==> config.mk <==
export PLATFORM = ihp-sg13g2
export DESIGN_NAME = idli_sqi_ctl_m
export DESIGN_NICKNAME = d
export VERILOG_FILES = /design/src/rtl/idli_sqi_ctl_m.sv
export SDC_FILE = /design/constraint.sdc
export NUM_CORES = 1
export LEC_CHECK = 0
export BUFFER_PORTS_ARGS = -buffer_cell sg13g2_buf_2
export CAP_MARGIN = 20
export CORE_MARGIN = 22
export CORE_UTILIZATION = 55
export DETAILED_ROUTE_END_ITERATION = 10
export GPL_ROUTABILITY_DRIVEN = 0
export PLACE_DENSITY = 0.95
export SLEW_MARGIN = 20
export SYNTH_ARGS = -nofsm -noshare
export SYNTH_HDL_FRONTEND = slang
export SYNTH_SLANG_ARGS = --single-unit
export TNS_END_PERCENT = 50
==> constraint.sdc <==
create_clock -name i_sqi_gck -period 2.04 [get_ports i_sqi_gck]
set_clock_uncertainty 0.2 [all_clocks]
set_input_delay 0.102 -clock i_sqi_gck [delete_from_list [all_inputs] [get_ports i_sqi_gck]]
set_output_delay 0.102 -clock i_sqi_gck [all_outputs]
set_load 0.03 [all_outputs]
==> src/rtl/idli_sqi_ctl_m.sv <==
// rtl/idli_sqi_ctl_m.sv - SQI SRAM port arbiter and nibble-serial transaction sequencer
module idli_sqi_ctl_m #(
  parameter int BURST_NIBBLES = 4
) (
  input  logic        i_sqi_gck,
  input  logic        i_sqi_rst_n,
  input  logic        i_sqi_req0,
  input  logic [15:0] i_sqi_addr0,
  output logic        o_sqi_gnt0,
  input  logic        i_sqi_req1,
  input  logic [15:0] i_sqi_addr1,
  input  logic        i_sqi_wr1,
  output logic        o_sqi_gnt1,
  input  logic [3:0]  i_sqi_wdata,
  output logic        o_sqi_wr_rdy,
  output logic [3:0]  o_sqi_rdata,
  output logic        o_sqi_rvld,
  output logic        o_sqi_rid,
  output logic        o_sqi_cs_n,
  output logic [3:0]  o_sqi_sio_out,
  output logic        o_sqi_sio_oe,
  input  logic [3:0]  i_sqi_sio_in
);

  typedef enum logic [2:0] {
    S_IDLE, S_CMD, S_ADDR, S_DUMMY, S_DATA, S_DESEL
  } state_t;

  localparam logic [2:0] LP_BURST_M1 = 3'(BURST_NIBBLES - 1);

  state_t      r_state;
  state_t      w_next;
  logic [2:0]  r_cnt;
  logic        r_last;
  logic        r_rid;
  logic        r_wr;
  logic [15:0] r_addr;
  logic        w_gnt0;
  logic        w_gnt1;
  logic [23:0] w_baddr;

  assign w_baddr = {7'b0, r_addr, 1'b0};

  // Grants are gated by reset so nothing is offered while the port is held in reset.
  always_comb begin
    w_next = r_state;
    w_gnt0 = 1'b0;
    w_gnt1 = 1'b0;
    case (r_state)
      S_IDLE: begin
        if (i_sqi_rst_n) begin
          if (i_sqi_req0 && (!i_sqi_req1 || r_last)) w_gnt0 = 1'b1;
          else if (i_sqi_req1)                       w_gnt1 = 1'b1;
        end
        if (w_gnt0 || w_gnt1) w_next = S_CMD;
      end
      S_CMD:   if (r_cnt == 3'd1) w_next = S_ADDR;
      S_ADDR:  if (r_cnt == 3'd5) w_next = r_wr ? S_DATA : S_DUMMY;
      S_DUMMY: if (r_cnt == 3'd1) w_next = S_DATA;
      S_DATA:  if (r_cnt == LP_BURST_M1) w_next = S_DESEL;
      S_DESEL: w_next = S_IDLE;
      default: w_next = S_IDLE;
    endcase
  end

  always_ff @(posedge i_sqi_gck or negedge i_sqi_rst_n) begin
    if (!i_sqi_rst_n) begin
      r_state <= S_IDLE;
      r_cnt   <= 3'd0;
      r_last  <= 1'b1;
      r_rid   <= 1'b0;
      r_wr    <= 1'b0;
      r_addr  <= 16'h0000;
    end else begin
      r_state <= w_next;
      r_cnt   <= (w_next != r_state) ? 3'd0 : r_cnt + 3'd1;
      if (w_gnt0) begin
        r_last <= 1'b0;
        r_rid  <= 1'b0;
        r_wr   <= 1'b0;
        r_addr <= i_sqi_addr0;
      end else if (w_gnt1) begin
        r_last <= 1'b1;
        r_rid  <= 1'b1;
        r_wr   <= i_sqi_wr1;
        r_addr <= i_sqi_addr1;
      end
    end
  end

  always_comb begin
    o_sqi_cs_n    = 1'b1;
    o_sqi_sio_oe  = 1'b0;
    o_sqi_sio_out = 4'h0;
    o_sqi_rvld    = 1'b0;
    o_sqi_rdata   = 4'h0;
    o_sqi_wr_rdy  = 1'b0;
    case (r_state)
      S_CMD: begin
        o_sqi_cs_n    = 1'b0;
        o_sqi_sio_oe  = 1'b1;
        o_sqi_sio_out = r_cnt[0] ? {3'b001, ~r_wr} : 4'h0;
      end
      S_ADDR: begin
        o_sqi_cs_n    = 1'b0;
        o_sqi_sio_oe  = 1'b1;
        o_sqi_sio_out = w_baddr[5'd20 - {r_cnt, 2'b00} +: 4];
      end
      S_DUMMY: o_sqi_cs_n = 1'b0;
      S_DATA: begin
        o_sqi_cs_n = 1'b0;
        if (r_wr) begin
          o_sqi_wr_rdy  = 1'b1;
          o_sqi_sio_oe  = 1'b1;
          o_sqi_sio_out = i_sqi_wdata;
        end else begin
          o_sqi_rvld  = 1'b1;
          o_sqi_rdata = i_sqi_sio_in;
        end
      end
      default: ;
    endcase
  end

  assign o_sqi_gnt0 = w_gnt0;
  assign o_sqi_gnt1 = w_gnt1;
  assign o_sqi_rid  = r_rid;

endmodule

Word level (Yosys, flattened, before mapping)

Index checks and enable logic that the tools add are counted.

Register bits after elaboration: 25
Input port bits: 45

$add $sub $neg: 2
Equality and inequality tests: 8
Shift-type cells: 1
Mux-type cells: 34
Bitwise logic cells: 1
Reductions and logical operators: 8

Operators by type and width:

| cell                | count |
|---|---|
| $mux 16             | 2 |
| $shiftx 24x6->4     | 1 |
| $mux 3              | 7 |
| $mux 1              | 18 |
| $pmux 3 s5          | 1 |
| $mux 4              | 3 |
| $pmux 4 s3          | 1 |
| $eq 3x2->1 const B  | 3 |
| $eq 3x1->1 const B  | 2 |
| $eq 3x3->1 const B  | 2 |
| $sub 5x5->5 const A | 1 |
| $reduce_or 4->1     | 1 |
| $add 3x1->3 const B | 1 |
| $logic_not 3->1     | 1 |
| $ne 3x3->1          | 1 |
| $logic_or 1x1->1    | 2 |
| $mux 2              | 1 |
| $pmux 1 s2          | 1 |
| $reduce_bool 2->1   | 1 |
| $reduce_or 2->1     | 1 |
| $logic_and 1x1->1   | 1 |
| $logic_not 1->1     | 1 |
| $not 1->1           | 1 |

Longest topological paths before layout

Word-level depth: 11
Gate-level depth with buffers: 7
Gate-level depth less buffers: 4

Worst setup path before layout

Ideal clock, no wire load.

Path type: reg2out
Start point: register r_state[2]
End point: output port o_sqi_sio_out[2]
Data arrival time: 1.079 ns
Slack: 0.659 ns
Stages on the path, launching flop included: 6
Path buffers: 1
Cells stage by stage: dfrbpq_1 buf_16 nand2b_1 nor3_1 and2_1 a21o_1

Cells in the longest elaborated chain, start to end: 2
Elaborated cells on any way between the ends: 4

Ends and longest elaborated chain:

| element                            | line | text |
|---|---|---|
| start: declaration                 | 31   | `state_t r_state;` |
| start signal: assignment           | 75   | `r_state <= w_next;` |
| $eq 3x3->1 (tied with other cells) | 98   | `case (r_state)` |
| $pmux 4 s3 *                       | 98   |  |
| end: declaration                   | 20   | `output logic [3:0] o_sqi_sio_out,` |

Mark *: on every way between the ends. The rest lies on a longest branch, timed or not.

Worst setup path in the final report

Start point: input port i_sqi_rst_n
End point: register r_addr[12]

Cells in the longest elaborated chain, start to end: 4
Elaborated cells on any way between the ends: 8

Ends and longest elaborated chain:

| element                                      | line | text |
|---|---|---|
| start: declaration                           | 6    | `input logic i_sqi_rst_n,` |
| $mux 1                                       | 51   | `if (i_sqi_rst_n) begin` |
| $mux 1 (2 in series)                         | 49   | `case (r_state)` |
| $mux 16 or $reduce_bool 2->1 (tied branches) | n/a  |  |
| end signal: assignment                       | 81   | `r_addr <= i_sqi_addr0;` |
| end signal: assignment                       | 86   | `r_addr <= i_sqi_addr1;` |
| end: declaration                             | 37   | `logic [15:0] r_addr;` |

Several ways; a longest one is shown, not always the timed one. The select of a mux whose other input is x is not followed.
A chain may end at the register's enable or synchronous reset.

==> flow_summary.ini <==
[outcome]
outcome = finished, final reports clean

[placed_design]
post-dp-hpwl_um = 5290
port-buffer-count = 59
dpl_cell_area_mm2 = 0.00336
dp_cells = 227

[timing]
drv_fanout = 0
setup_viol = 0
fmax_mhz = 505
final.setup.tns_ns = 0
final-max-slew-violation-count = 0
post-route-min-period_ns = 1.98
worst_pin_slew_ns = 0.383
hold_viol = 0
fin_crit_sh_pct = 97.0
timing.hold.ws_ns = 0.0111
slew_headroom_pct = 84.7

[grt]
grt_max_degree = 9
grt_usage_pct = 7.44
grt_pass1_vias = 1588
antenna_found_initial = 0
grt_pass1_wl_um = 11000
grt.overflow.total = 0

[floorplanning]
die_w_um = 117
coreArea_mm2 = 0.00521
dieArea_mm2 = 0.0136
initial_core_util_pct = 56.0
io_pins = 60
rows = 19
die_y_um = 117
nWellTaps = 0

[critical_path]
critPathKind = in -> reg
cp.arrival_ns = 1.87
setup.worst_path.start = i_sqi_rst_n
cp-end-kind = register
critPathMaxFanout = 6
required_ns = 1.93
worstSetupStartpointType = input pin
reg2reg_from = r_state[0]

[synthesis]
yosys.area.top_type = dfrbpq_1
synth_ff_type = dfrbpq_1
synth_most_common_cell = dfrbpq_1
yosys_warnings = 1
syn_area_mm2 = 0.00292
seq_area_frac_synth_pct = 42.0
ys_seq_elements = 25
synth.area.top_cells = dfrbpq_1, mux2_1, o21ai_1
synth_fp_nets = 211
syn_area_per_cell_um2 = 17.6
synth_top_area_share_pct = 42.0
synth_commonest_cells = dfrbpq_1, mux2_1, o21ai_1, inv_1
synth.distinct_cells = 28
postSynthCellCount = 166

[run]
cap_violations = 0

[final_layout]
finalNetCount = 313
area_growth_pct = 37.7
drive_gt1_share_pct = 25.7
design_area_mm2 = 0.00402
fin_cells = 269
antenna_cells = 0

[drt]
antenna_left = 0
dr_wl_metal3_um = 2840
drt-total-wl_um = 7360
vias = 1615
route.metal4.wl_um = 305
post_drt_wl_per_cell_um = 27.4
first_pass_iters = 4
drt_iter0_markers = 84
drc = 0
via_per_inst = 6.00
highest_layer = Metal5
wl_metal2_um = 4200

[clocking]
cts_inserted_buffers = 5
insertion_delay_ns = 0.20
path_clk_slew_ns = 0.05
cts_sinks = 25
htreeDepth = 2
postCtsSetupBuffers = 0
clk_path_buf_depth = 2
cts_tree = built
clockRootBuffer = buf_4

[hold_path]
worst_hold_path_type = in -> reg
hp-start = i_sqi_addr0[8]

[power_and_ir_drop]
total_power_uw = 2340
p_leak_uw = 0.112
ir_worst_vdd_mv = 5.06
power.density_mw_per_mm2 = 583
## per-layer routing
| layer | global-route usage, % | vias to the layer above |
|---|---|---|
| Metal5 | 0 | - |
| Metal4 | 0 | 2 |
| Metal3 | 10.3 | 61 |
| Metal1 | - | 817 |
| Metal2 | 20.8 | 735 |
## registers in the layout (all words and copies together), names as in the netlist
name,count
r_last,1
r_wr,1
r_state,3
r_cnt,3
r_addr,16
o_sqi_rid,1
## through the flow
stage	util, %	setup WS [ns]
3_3_place_gp	64.6	0.544
3_5_place_dp	64.6	0.507
5_1_grt	77.2	-0.000837
4_1_cts	76.6	0.0215
2_1_floorplan	-	0.659
6_report	77.2	0.0603
## critical path: stages
cell and delay, ns:
dlygate4sd3_1 0.34, buf_2 0.12, nor2b_2 0.18, and4_2 0.28
buf_4 0.15, mux2_1 0.16, dlygate4sd3_1 0.40, mux2_1 0.12
## placed cells by master (no fill, tap or decap)
master         netlist  routed
o21ai_1             15      15
a22oi_1              6       6
buf_4                1       6
mux2_1              23      23
and3_1               3       3
nor2_2               1       1
nand3_1              4       4
nor2b_2              1       1
or2_1                2       2
xnor2_1              3       3
buf_1                5      12
nand4_1              4       4
nor3_1               3       3
inv_1               11      14
nand2b_1             4       4
nor2_1               5       5
and2_1               9       9
dlygate4sd3_1        0      34
and4_2               0       1
nor4_1               2       2
mux4_1               3       3
and4_1               4       3
dfrbpq_1            25      25
a21oi_1              9       9
buf_2                3      60
a21o_1               5       5
nand2_1              6       6
nor2b_1              6       6
## where the power goes
part / total, uW / internal (uW) / switching (uW)
Clock: 203 / 95.0 / 108
Combinational: 1030 / 546 / 489
Sequential: 1100 / 984 / 120
## cells by family after synthesis
logic type                after synthesis  synth area share (%)
muxes                                  26                  18.2
AOI/OAI and AO/OA                      35                  11.9
DFF                                    25                  42.0
xor gates and xnor gates                3                  1.49
and+or+nand+nor                        54                  17.8
buffers and inverters                  23                  8.64
## path summary, 6_finish.rpt
| check | end | slack, ns | cells past startpoint |
|---|---|---|---|
| worst max-delay path | r_addr[12] | 0.06 | 8 |
| worst min-delay path | r_addr[8] | 0.01 | 3 |
| worst max register to register | r_addr[12] | 0.20 | 6 |
| worst min register to register | o_sqi_rid | 0.10 | 2 |
| max in group asynchronous | o_sqi_rid | 0.79 | 4 |
| min in group asynchronous | r_addr[9] | 0.29 | 2 |
## repair_timing
action,CTS,global route
resized for setup,0,4
hold endpoints to repair,20,1
endpoints found under the setup margin,0,11
hold buffers,33,1
## cell type report
| type | instances | area [um2] |
|---|---|---|
| multi-input cells | 118 | 1440 |
| flip-flops and latches | 25 | 1220 |
| clock inverters | 3 | 16.3 |
| repair buffers | 107 | 1200 |
| clock buffers | 5 | 72.6 |
| fillers | 200 | 1190 |
| inverters | 11 | 59.9 |
Power figures use the tool's default switching activity.
